$ cat src/rtl/bcd_updown_counter.sv
// rtl/bcd_updown_counter.sv - multi-digit BCD up/down counter with built-in tick prescaler
// Wraps 0..MAX_BCD both ways with a Carry pulse; Load strobe overrides a coincident step.
module bcd_updown_counter #(
  parameter int                    DIGITS   = 2,
  parameter logic [4*DIGITS-1:0]   MAX_BCD  = 8'h99,
  parameter int                    TICK_DIV = 50_000_000
) (
  input  logic                  CLK,
  input  logic                  Rst,
  input  logic                  En,
  input  logic                  Up,
  input  logic                  Load,
  input  logic [4*DIGITS-1:0]   LoadVal,
  output logic [4*DIGITS-1:0]   result,
  output logic                  Tick,
  output logic                  Carry,
  output logic                  LoadErr
);

  localparam int W  = 4 * DIGITS;
  localparam int PW = $clog2(TICK_DIV);
  localparam logic [PW-1:0] PRE_LAST = PW'(TICK_DIV - 1);

  logic [PW-1:0] pre_q, pre_d;
  logic [W-1:0]  result_q, result_d;
  logic          tick_q, tick_d;
  logic          carry_q, carry_d;
  logic          load_err_q, load_err_d;
  logic          load_ok;

  function automatic logic [W-1:0] bcd_inc(input logic [W-1:0] v);
    logic [W-1:0] r;
    logic         c;
    r = v;
    c = 1'b1;
    for (int k = 0; k < DIGITS; k++) begin
      if (c) begin
        if (v[4*k +: 4] == 4'd9) begin
          r[4*k +: 4] = 4'd0;
        end else begin
          r[4*k +: 4] = v[4*k +: 4] + 4'd1;
          c = 1'b0;
        end
      end
    end
    return r;
  endfunction

  function automatic logic [W-1:0] bcd_dec(input logic [W-1:0] v);
    logic [W-1:0] r;
    logic         b;
    r = v;
    b = 1'b1;
    for (int k = 0; k < DIGITS; k++) begin
      if (b) begin
        if (v[4*k +: 4] == 4'd0) begin
          r[4*k +: 4] = 4'd9;
        end else begin
          r[4*k +: 4] = v[4*k +: 4] - 4'd1;
          b = 1'b0;
        end
      end
    end
    return r;
  endfunction

  function automatic logic all_nibbles_bcd(input logic [W-1:0] v);
    logic ok;
    ok = 1'b1;
    for (int k = 0; k < DIGITS; k++) begin
      if (v[4*k +: 4] > 4'd9) ok = 1'b0;
    end
    return ok;
  endfunction

  always_comb begin
    pre_d      = pre_q;
    result_d   = result_q;
    tick_d     = 1'b0;
    carry_d    = 1'b0;
    load_err_d = 1'b0;
    load_ok    = all_nibbles_bcd(LoadVal) && (LoadVal <= MAX_BCD);

    // A rejected load still swallows any step due this cycle.
    if (Load) begin
      if (load_ok) begin
        result_d = LoadVal;
        pre_d    = '0;
      end else begin
        load_err_d = 1'b1;
      end
    end else if (En) begin
      if (pre_q == PRE_LAST) begin
        pre_d  = '0;
        tick_d = 1'b1;
        if (Up) begin
          if (result_q == MAX_BCD) begin
            result_d = '0;
            carry_d  = 1'b1;
          end else begin
            result_d = bcd_inc(result_q);
          end
        end else begin
          if (result_q == '0) begin
            result_d = MAX_BCD;
            carry_d  = 1'b1;
          end else begin
            result_d = bcd_dec(result_q);
          end
        end
      end else begin
        pre_d = pre_q + 1'b1;
      end
    end
  end

  always_ff @(posedge CLK) begin
    if (Rst) begin
      pre_q      <= '0;
      result_q   <= '0;
      tick_q     <= 1'b0;
      carry_q    <= 1'b0;
      load_err_q <= 1'b0;
    end else begin
      pre_q      <= pre_d;
      result_q   <= result_d;
      tick_q     <= tick_d;
      carry_q    <= carry_d;
      load_err_q <= load_err_d;
    end
  end

  assign result  = result_q;
  assign Tick    = tick_q;
  assign Carry   = carry_q;
  assign LoadErr = load_err_q;

endmodule

$ cat config.mk
export PLATFORM = asap7
export DESIGN_NAME = bcd_updown_counter
export DESIGN_NICKNAME = d
export VERILOG_FILES = /design/src/rtl/bcd_updown_counter.sv
export SDC_FILE = /design/constraint.sdc
export NUM_CORES = 1
export LEC_CHECK = 0
export BUFFER_PORTS_ARGS = -buffer_cell BUFx2_ASAP7_75t_R
export CAP_MARGIN = 5
export CORE_MARGIN = 3
export CORE_UTILIZATION = 42
export CORNER = TC
export CTS_BUF_LIST = BUFx16f_ASAP7_75t_R
export DETAILED_ROUTE_END_ITERATION = 16
export PLACE_DENSITY_LB_ADDON = 0.08
export SLEW_MARGIN = 25
export SYNTH_ARGS = -nofsm -noshare
export SYNTH_HDL_FRONTEND = slang
export SYNTH_SLANG_ARGS = --single-unit
$ cat constraint.sdc
# times in ps, capacitances in fF
create_clock -name CLK -period 780 [get_ports CLK]
set_clock_uncertainty 5 [all_clocks]
set_input_delay 39 -clock CLK [delete_from_list [all_inputs] [get_ports CLK]]
set_output_delay 39 -clock CLK [all_outputs]
set_load 2 [all_outputs]
After elaboration in Yosys (flattened, before gate mapping) --
Cells that the tools add are included.
Cells by class: $add $sub $neg 5, magnitude comparators 3, eq/ne operators 6, multiplexer cells 36, bitwise operators 3, reductions and logical operators 13
Operators with widths (number):
- 26-bit two-way mux | 4
- 8-bit two-way mux | 7
- 26-bit by 1-bit adder with 26-bit output, second input constant | 1
- 26-bit equality test, second input constant | 1
- 4-bit two-way mux | 6
- 1-bit two-way mux | 19
- 4-bit by 1-bit adder with 4-bit output, second input constant | 2
- 4-bit equality test, second input constant | 2
- 8-bit equality test, second input constant | 1
- 4-bit > comparator, second input constant | 2
- 8-bit less-or-equal comparator, second input constant | 1
- 4-bit zero test | 2
- 8-bit zero test | 1
- 4-bit by 1-bit subtractor with 4-bit output, second input constant | 2
- 5-bit AND reduction | 1
- 4-bit by 1-bit != test with 1-bit output, second input constant | 1
- 2-bit nonzero test | 2
- 4-bit nonzero test | 1
- 4-bit OR reduction | 1
- 1-bit NOT | 3
- 3-bit AND reduction | 1
- 3-bit OR reduction | 1
- 2-bit by 1-bit != test with 1-bit output, second input constant | 1
- 2-bit AND reduction | 1
- other kinds (2) | 2
Word-level totals: flip-flop bits (word level) 37, output and inout bits 11

Depth between registers and ports, before layout --
Gate-level depths: netlist of the first run.
depth in word-level cells 13, gate-level depth with buffers 8

Worst setup path before layout of the first run --
OpenSTA, ideal clock, no wires.
kind register -> register, start register pre_q[4], end register pre_q[24], setup time 17.4 ps, arrival 295.1 ps, data required time 757.6 ps, slack 462.5 ps, stages on the path, launching flop included 7, buffers on the path 1, cell sequence DFFHQNx1 OR3x1 OR4x1 BUFx2 OR4x1 XOR2x2 AND2x2
On the way: word-level cells in the longest chain between the ends 4, elaborated cells on any way between the ends 5, those cells by class add/sub: 1; eq/ne: 1; mux: 3
RTL lines:
- from (decl) | RTL line 24 | logic [PW-1:0] pre_q, pre_d;
- from (signal assigned) | RTL line 125 | pre_q <= pre_d;
- 26-bit by 1-bit adder with 26-bit output or 26-bit equality test (tied branches) | RTL line 112, 93
- 26-bit two-way mux (*) | RTL line 93 | if (pre_q == PRE_LAST) begin
- 26-bit two-way mux (*) | RTL line 92 | end else if (En) begin
- 26-bit two-way mux (*) | RTL line 85 | if (Load) begin
Mark *: on every way between the ends. The rest lies on a longest branch, timed or not. The select of a mux whose other input is x is not followed. A chain may end at the register's enable or synchronous reset.

Worst setup path after layout of the first run --
start register pre_q[0], end register pre_q[16]
Same word-level chain as after synthesis.

==> results of run 1 <==
worst paths after layout:
kind,startpoint,endpoint,slack [ps],cells past startpoint
setup / recovery,pre_q[0],pre_q[16],410,5
hold / removal,Rst,pre_q[5],25,2
setup reg to reg,pre_q[0],pre_q[16],410,5
hold reg to reg,pre_q[10],pre_q[10],61,1
final cells by class:
class	instances	area, sq um	share of cell area, %
multi-input cells	201	22.0	56.6
flip-flops and latches	37	10.8	27.7
well taps	66	1.92	4.95
repair buffers	23	1.68	4.31
clock buffers	5	1.60	4.12
inverters	17	0.744	1.91
clock inverters	3	0.131	0.337
where the power goes:
group	leakage (nW)	internal, mW	switching (mW)
clock	2.63	0.0449	0.0234
combinational	23.0	0.00880	0.0114
sequential	8.13	0.0584	0.00214
registers in the layout, indices dropped and copies added (netlist names):
name,count
result,8
LoadErr,1
pre_q,26
Carry,1
Tick,1
cell families (layout without fill, tap and decap cells):
| family | count (synthesis) | after routing | share of synthesized area (%) |
|---|---|---|---|
| compound gates | 65 | 65 | 24.0 |
| flops | 37 | 37 | 30.6 |
| xor+xnor | 11 | 11 | 5.00 |
| simple gates | 125 | 125 | 33.4 |
| buf+inv | 38 | 48 | 7.02 |
routing by layer:
layer | GRT usage, % | vias up
M7 | 0 | -
M2 | 8.78 | 1385
M5 | 1.29 | 0
M6 | 0 | 0
M3 | 7.04 | 99
M4 | 0.924 | 19
M1 | - | 1029
through the flow:
stage | setup WS, ps | area (sq um) | std cells | power (mW) | util (%)
finish | 410 | 38.9 | 352 | 0.149 | 47.8
global route | 401 | 38.9 | 352 | 0.153 | 47.8
CTS | 412 | 38.9 | 352 | 0.150 | 47.8
detailed placement | 386 | 37.1 | 344 | 0.0821 | 45.7
global placement | 387 | 37.1 | 344 | 0.0823 | 45.7
floorplan | 463 | 35.3 | 276 | 0.0797 | -
cells in the mapped netlist (all sizes together) (5+ instances only):
| cell | count | area, sq um |
|---|---|---|
| OAI21 | 9 | 1.05 |
| INV | 17 | 0.744 |
| AND3 | 18 | 1.57 |
| DFFHQN | 37 | 10.8 |
| AND4 | 7 | 0.714 |
| NOR2 | 16 | 1.40 |
| BUF | 21 | 1.74 |
| OR3 | 18 | 1.57 |
| AO221 | 6 | 0.875 |
| OA211 | 12 | 1.40 |
| AO21 | 5 | 0.452 |
| AND2 | 17 | 1.49 |
| OA21 | 14 | 1.43 |
| NAND2 | 13 | 1.14 |
| OR4 | 24 | 2.45 |
| XOR2 | 11 | 1.76 |
worst register-to-register path: stages (launching register included):
cell and delay (ps):
DFFHQNx1 67, OR4x1 71, OR4x1 86, OR4x1 68
XOR2x2 42, AND2x2 19
layout by cell type, fill, tap and decap left out:
master,instances
BUFx16f,5
OR3x1,18
NAND2x1,13
AO32x1,3
BUFx2,23
OA31x2,3
OA211x2,12
OAI21x1,9
AOI21x1,4
NOR3x1,2
AO31x2,4
AOI211x1,2
OAI22x1,2
OA21x2,14
AOI221x1,1
AND3x1,18
NAND3x1,2
INVx1,20
OR5x1,4
OR4x1,24
AO221x1,6
OR2x2,4
AO21x1,4
AND2x2,17
NOR2x1,16
DFFHQNx1,37
XOR2x2,11
AO21x2,1
AND4x1,7
==> run_results.csv, run 1 <==
group,metric,value,unit
outcome,status,"completed",
sta,worstMarginPinSlew,212,ps
clocking,tritoncts,"built",
final_layout,syn2layout_area_growth,10.2,%
grt,grt_overflow,0,
routing,m2Wirelength,313,microns
routing,top_layer,"M5",
worst_setup_path,cp_data_arrival_time,391,ps
floorplan,die_area,230,sq um
sta,period_share,47.4,%
clocking,clk_latency,40,ps
floorplan,die_w,15.2,microns
floorplan,placementRows,33,
final_layout,antenna_cells,0,
synthesis,synth_area,35.3,sq um
sta,holdWs,24.7,ps
synthesis,syn-num-nets,289,
synthesis,postSynthAreaPerCell,0.128,sq um
routing,dr_wl_m4,34,microns
clocking,clk_pin_slew_worst_paths,10,ps
power_and_ir_drop,power_leakage,33.8,nW
grt,grt_pass1_vias,2305,
worst_setup_path,slowest_delay,84,ps
worst_setup_path,cpLargestDelayFamily,"simple AND/OR/NAND/NOR gates",
power_and_ir_drop,peakVddDrop,1.40,mV
place,io_buffers,23,
sta,period_needed,370,ps
worst_setup_path,slowest_stage,"OR4x1",
synthesis,yosysWarnings,1,
flow_run,cap_violations,0,
final_layout,fin_nets,298,
floorplan,start_util,43.4,%
worst_setup_path,worstPathMaxFanout,13,
sta,relSlewSlack,33.6,%
sta,rsz0062_at_grt,"false",
routing,vias,2532,
clocking,cts_buffers,5,
routing,drt_pass1_iterations,4,
routing,wl_per_cell,2.03,microns
sta,finalSetupTns,0,ps
routing,drt_iter0_drc,54,
clocking,h-tree-depth,2,
sta,fmax,2710,MHz
hold_path,hp-class,"primary input to flop",
power_and_ir_drop,p_per_area,3830,nW/um^2
synthesis,yosysSeqAreaShare,30.6,%
place,gp_congestion,0.539,
floorplan,die_h,15.2,microns
clocking,clockBufferDepth,2,
worst_setup_path,critPathMostFrequentCell,"OR4x1",
routing,m3_length,334,microns
worst_setup_path,worst-endpoint-required,802,ps
worst_setup_path,cp-end-kind,"flop",
routing,wirelength,713,microns
clocking,cts_resized,0,
clocking,hold_buffers,0,
clocking,cts.sinks,37,
grt,grt_max_degree,30,
synthesis,ys_types,30,
worst_setup_path,path_buf_inv,0,
clocking,post-cts-setup-buffers,0,
final_layout,drive_gt1_share,32.9,%
synthesis,synthCells,276,
grt,track_usage,3.72,%
routing,drc,0,
worst_setup_path,worstSetupPathType,"flop to flop",
grt,grt_pass1_wl,1.13,mm
sta,finalSetupViolations,0,
synthesis,synth-seq-cells,37,
floorplan,core,81.3,sq um
synthesis,ys.flop_type,"DFFHQNx1",
final_layout,fillers,451,
sta,hold_violations,0,
place,dp_hpwl,531,microns
sta,timing.final.max_slew_violations,0,
worst_setup_path,cp_cell_sequence,"OR4x1 -> OR4x1 -> OR4x1 -> XOR2x2 -> AND2x2",
synthesis,async_flop_share,0,%
worst_setup_path,critPathLaunchType,"flop",
routing,viasPerCell,7.19,
floorplan,ios,24,
clocking,ctsRootBufferMaster,"BUFx16f",
routing,drtAntennaViolNets,0,
Note: power is estimated with default switching activity, not from simulation.
==> run 2, diff against run 1 <==
--- a/config.mk
+++ b/config.mk
@@ -5,6 +5,7 @@
 export SDC_FILE = /design/constraint.sdc
 export NUM_CORES = 1
 export LEC_CHECK = 0
+export ABC_AREA = 1
 export BUFFER_PORTS_ARGS = -buffer_cell BUFx2_ASAP7_75t_R
 export CAP_MARGIN = 5
 export CORE_MARGIN = 3
==> constraint.sdc (replaced) <==
# times in ps, capacitances in fF
create_clock -name CLK -period 340 [get_ports CLK]
set_clock_uncertainty 5 [all_clocks]
set_input_delay 17 -clock CLK [delete_from_list [all_inputs] [get_ports CLK]]
set_output_delay 17 -clock CLK [all_outputs]
set_load 2 [all_outputs]
==> run_results.csv, run 2 <==
group,metric,value,unit
power_and_ir_drop,power_leakage,37.9,nW
clocking,cts.sinks,37,
grt,grt_pass1_vias,2663,
synthesis,synth_area,38.5,sq um
floorplan,die_w,15.6,microns
synthesis,synthAdderAreaFrac,0,%
worst_setup_path,cp_cell_sequence,"NOR2x1 -> AND2x4 -> NAND2x1 -> NOR2x1 -> AOI21x1 -> NOR2x1 -> NOR2x2 -> INVx2 -> AOI211x1",
final_layout,largest_register_ffs,26,
final_layout,final_cell_mix,"INVx1 (53), NOR2x1 (47), NAND2x1 (41), DFFHQNx1 (37), AND3x1 (30)",
synthesis,synth_xor_xnor_area_share,2.12,%
synthesis,yosys-top-cells-area,"DFFHQNx1 (28%), NOR2x1 (11%), NAND2x1 (9.3%)",
routing,vias,2852,
clocking,h-tree-depth,2,
worst_setup_path,rr_endpoint,"pre_q[20]",
sta,hold_violations,0,
synthesis,ys_types,31,
synthesis,synth_largest_area_cell,"DFFHQNx1",
worst_setup_path,reg2reg_depth,9,
final_layout,fin_nets,389,
floorplan,ios,24,
sta,timing.final.max_slew_violations,0,
final_layout,max_flop_register,"pre_q",
routing,wl_per_cell,1.87,microns
worst_setup_path,worstPathMaxFanout,8,
place,placedCellCount,437,
worst_setup_path,critPathMostFrequentCell,"NOR2x1",
routing,drt_iter0_drc,37,
worst_setup_path,cp.depth,9,
worst_setup_path,cp-end-kind,"flop",
worst_setup_path,crit_start,"pre_q[0]",
synthesis,synth_top_area_share,28.0,%
worst_setup_path,worst-endpoint-required,361,ps
worst_setup_path,critPathLaunchType,"flop",
clocking,post-cts-setup-buffers,0,
synthesis,synthCells,346,
final_layout,antenna_cells,0,
final_layout,syn2layout_area_growth,14.1,%
worst_setup_path,slowest_delay,63,ps
worst_setup_path,cpLargestDelayFamily,"simple AND/OR/NAND/NOR gates",
power_and_ir_drop,p_per_area,7760,nW/um^2
synthesis,ys.flop_type,"DFFHQNx1",
floorplan,die_area,243,sq um
sta,relSlewSlack,76.1,%
final_layout,final_cells,445,
place,dpl_worst_slack,45.1,ps
place,io_buffers,23,
grt,grt-busiest-layer,"M2",
grt,track_usage,4.14,%
worst_setup_path,rrSetupSlack,48,ps
final_layout,drive_gt1_share,21.8,%
worst_setup_path,slowest_stage,"DFFHQNx1",
synthesis,yosysWarnings,1,
power_and_ir_drop,total_power,0.341,mW
synthesis,synth-seq-cells,37,
routing,drtAntennaViolNets,0,
clocking,cts_buffers,5,
synthesis,yosysMostFrequentCell,"INVx1",
floorplan,core,87.2,sq um
place,gp_congestion,0.584,
synthesis,syn-num-nets,359,
sta,fmax,3430,MHz
synthesis,postSynthAreaPerCell,0.111,sq um
clocking,clk_pin_slew_worst_paths,12,ps
clocking,tritoncts,"built",
hold_path,min_path_cells,4,
hold_path,hp-class,"primary input to flop",
worst_setup_path,endpoint,"pre_q[20]",
synthesis,synth_top_cells_by_count,"INVx1 (52), NOR2x1 (47), NAND2x1 (41), DFFHQNx1 (37), AND3x1 (30)",
final_layout,mostFrequentLayoutCell,"INVx1",
synthesis,synth_compound_area_share,19.9,%
sta,worstMarginPinSlew,76.4,ps
sta,setup_slack,48.4,ps
routing,drc,0,
sta,period_needed,292,ps
clocking,hold_buffers,0,
worst_setup_path,reg2reg_from,"pre_q[0]",
flow_run,cap_violations,0,
sta,holdWs,7.84,ps
floorplan,placementRows,34,
grt,use_m2,8.84,%
sta,rsz0062_at_grt,"false",
worst_setup_path,cp_data_arrival_time,312,ps
clocking,ctsRootBufferMaster,"BUFx16f",
clocking,clk_latency,41,ps
synthesis,synth-simple-area-share,42.0,%
outcome,status,"completed",
routing,wirelength,830,microns
worst_setup_path,worstSetupPathType,"flop to flop",
synthesis,yosysSeqAreaShare,28.0,%
worst_setup_path,path_buf_inv,1,
clocking,cts_resized,0,
floorplan,die_h,15.6,microns
synthesis,async_flop_share,0,%
sta,finalSetupTns,0,ps
place,dp_hpwl,675,microns
floorplan,start_util,44.2,%
sta,finalSetupViolations,0,
clocking,clockBufferDepth,2,
grt,grt_use_m4,1.98,%
routing,drt_pass1_iterations,3,
routing,viasPerCell,6.41,
grt,grt_max_degree,12,
synthesis,synth_comb_area_leader,"simple AND/OR/NAND/NOR gates",
power_and_ir_drop,peakVddDrop,3.67,mV
grt,grt_use_m3,7.98,%
sta,period_share,85.8,%
grt,grt_overflow,0,
grt,grt_pass1_wl,1.32,mm
run 2: stage by stage:
stage	util (%)	cell area (sq um)
2_1_floorplan	-	38.5
3_3_place_gp	48.4	42.2
3_5_place_dp	48.4	42.2
4_1_cts	50.4	44.0
5_1_grt	50.4	44.0
6_report	50.4	44.0
run 2: worst min path at each step:
stage	end	from	slack, ps
final	result[0]	LoadVal[0]	8
after global routing	Carry	Up	8
after CTS	result[0]	LoadVal[0]	8
after detailed placement	result[3]	result[3]	50
after global placement	result[3]	result[3]	50
after floorplan	Carry	Up	24
run 2: kinds of logic after synthesis:
kind of cell / after synthesis
buffers and inverters: 62
AOI/OAI and AO/OA: 69
DFF: 37
xor gates and xnor gates: 5
and+or+nand+nor: 173
run 2: per-layer routing:
metal	wire length [microns]	vias to the layer above
M1	-	1179
M2	333	1534
M3	383	122
M4	84	17
M5	28	0
M6	0	0
M7	0	-
run 2: tightest hold or removal path, stage by stage:
cell and delay [ps]:
BUFx2 15, NAND2x1 8, OA21x2 18, OAI22x1 8
run 2: final cells by class:
cell class	count	area, sq um
inverters	57	2.61
multi-input cells	247	24.7
clock inverters	3	0.160
repair buffers	28	2.11
clock buffers	5	1.60
well taps	68	1.98
fillers	519	43.3
flip-flops and latches	37	10.8
run 2: report_power, final:
| part | internal, mW | switching, mW | total, mW | leakage [nW] |
|---|---|---|---|---|
| registers | 0.133 | 0.00249 | 0.136 | 8.13 |
| logic | 0.0183 | 0.0285 | 0.0469 | 27.1 |
| clock network | 0.103 | 0.0548 | 0.158 | 2.69 |
==> run 3, diff against run 2 <==
--- a/config.mk
+++ b/config.mk
@@ -6,13 +6,14 @@
 export NUM_CORES = 1
 export LEC_CHECK = 0
 export ABC_AREA = 1
-export BUFFER_PORTS_ARGS = -buffer_cell BUFx2_ASAP7_75t_R
+export BUFFER_PORTS_ARGS = -buffer_cell BUFx3_ASAP7_75t_R
 export CAP_MARGIN = 5
 export CORE_MARGIN = 3
 export CORE_UTILIZATION = 42
 export CORNER = TC
 export CTS_BUF_LIST = BUFx16f_ASAP7_75t_R
 export DETAILED_ROUTE_END_ITERATION = 16
+export MAX_ROUTING_LAYER = M5
 export PLACE_DENSITY_LB_ADDON = 0.08
 export SLEW_MARGIN = 25
 export SYNTH_ARGS = -nofsm -noshare
==> run_results.csv, run 3 (synthesis results as in run 2) <==
group,metric,value,unit
routing,drtAntennaViolNets,0,
clocking,clk_pin_slew_worst_paths,11,ps
final_layout,mostFrequentLayoutCell,"INVx1",
floorplan,die_w,15.6,microns
clocking,h-tree-depth,2,
power_and_ir_drop,peakVddDrop,2.94,mV
flow_run,cap_violations,0,
clocking,post-cts-setup-buffers,0,
sta,fmax,3450,MHz
grt,track_usage,5.23,%
floorplan,start_util,44.2,%
final_layout,fillers,471,
final_layout,antenna_cells,0,
worst_setup_path,path_buf_inv,1,
grt,grt_pass1_wl,1.29,mm
worst_setup_path,crit_start,"pre_q[0]",
sta,relSlewSlack,73.4,%
place,io_buffers,23,
clocking,ctsRootBufferMaster,"BUFx16f",
sta,hold_violations,0,
hold_path,hp-class,"primary input to flop",
routing,wl_per_cell,1.83,microns
grt,use_m2,8.82,%
hold_path,min_from,"Rst",
sta,rsz0062_at_grt,"false",
sta,period_share,85.3,%
clocking,cts_buffers,5,
final_layout,syn2layout_area_growth,14.5,%
final_layout,fin_nets,387,
grt,grt_use_m4,1.82,%
clocking,tritoncts,"built",
place,gp_congestion,0.630,
final_layout,final_area,44.1,sq um
worst_setup_path,cp_cell_sequence,"NOR2x1 -> AND2x4 -> NAND2x1 -> NOR2x1 -> AOI21x1 -> NOR2x1 -> NOR2x2 -> INVx2 -> AOI211x1",
worst_setup_path,cp_data_arrival_time,310,ps
routing,vias,2776,
clocking,cts_resized,0,
grt,grt-busiest-layer,"M2",
worst_setup_path,slowest_stage,"DFFHQNx1",
floorplan,die_h,15.6,microns
worst_setup_path,cpLargestDelayFamily,"simple AND/OR/NAND/NOR gates",
routing,wirelength,809,microns
worst_setup_path,worstSetupPathType,"flop to flop",
outcome,status,"completed",
clocking,cts.sinks,37,
routing,viasPerCell,6.27,
routing,drt_iter0_drc,77,
floorplan,ios,24,
routing,drc,0,
floorplan,die_area,243,sq um
worst_setup_path,cp-end-kind,"flop",
worst_setup_path,slowest_delay,63,ps
power_and_ir_drop,p_per_area,7770,nW/um^2
power_and_ir_drop,power_leakage,38.8,nW
final_layout,largest_register_ffs,26,
worst_setup_path,worstPathMaxFanout,8,
grt,grt_overflow,0,
worst_setup_path,reg2reg_from,"pre_q[0]",
worst_setup_path,critPathLaunchType,"flop",
sta,period_needed,290,ps
sta,worstMarginPinSlew,85.0,ps
final_layout,register_area,10.8,sq um
clocking,clockBufferDepth,2,
final_layout,max_flop_register,"pre_q",
grt,grt_pass1_vias,2653,
sta,finalSetupViolations,0,
grt,grt_use_m3,7.75,%
clocking,clk_latency,41,ps
floorplan,core,87.2,sq um
sta,finalSetupTns,0,ps
clocking,hold_buffers,0,
final_layout,drive_gt1_share,21.3,%
sta,timing.final.max_slew_violations,0,
worst_setup_path,worst-endpoint-required,360,ps
final_layout,final_cell_mix,"INVx1 (53), NOR2x1 (47), NAND2x1 (41), DFFHQNx1 (37), AND3x1 (30)",
place,placedInstanceArea,42.4,sq um
final_layout,multiInputGateArea,24.7,sq um
place,dp_hpwl,655,microns
routing,drt_pass1_iterations,4,
worst_setup_path,critPathMostFrequentCell,"NOR2x1",
grt,grt_max_degree,13,
floorplan,placementRows,34,
==> run 3: cell count changes in the layout (fill, tap and decap cells not counted) <==
cell   change
BUFx2     -23
BUFx3     +21
INVx2      -1
INVx3      +1
==> run 3: through the flow <==
step                total power [mW]  hold WS [ps]  std cells  utilization, %  setup slack (ps)
detailed placement             0.187          45.1        435            48.5              47.6
floorplan                      0.176          24.2        346               -              67.2
global placement               0.187          45.6        435            48.5              51.7
finish                         0.343         0.875        443            50.6              50.1
CTS                            0.345         0.835        443            50.6              48.7
global route                   0.351          2.43        443            50.6              31.2
==> run 3: area by class of cell <==
cell class	count	area share, %
Clock buffer	5	3.63
Clock inverter	3	0.396
Inverter	57	5.91
Multi-Input combinational cell	247	56.0
Sequential cell	37	24.4
Tap cell	68	4.49
Timing Repair Buffer	26	5.15
==> run 3: power by group <==
| group | switching, mW | internal, mW |
|---|---|---|
| Sequential | 0.00250 | 0.133 |
| Clock | 0.0557 | 0.104 |
| Combinational | 0.0285 | 0.0191 |
| Total | 0.0867 | 0.256 |
==> run 3: routing by layer <==
layer	share of wire (%)	wire, microns
M2	42	339
M3	46	371
M4	8.8	71
M5	3.2	26
M6	0	0
M7	0	0
==> run 3: final timing paths <==
kind,slack [ps],cells past startpoint,to
worst max-delay path,50,9,pre_q[20]
worst min-delay path,0.9,2,pre_q[19]
worst max register to register,50,9,pre_q[20]
worst min register to register,50,1,result[3]
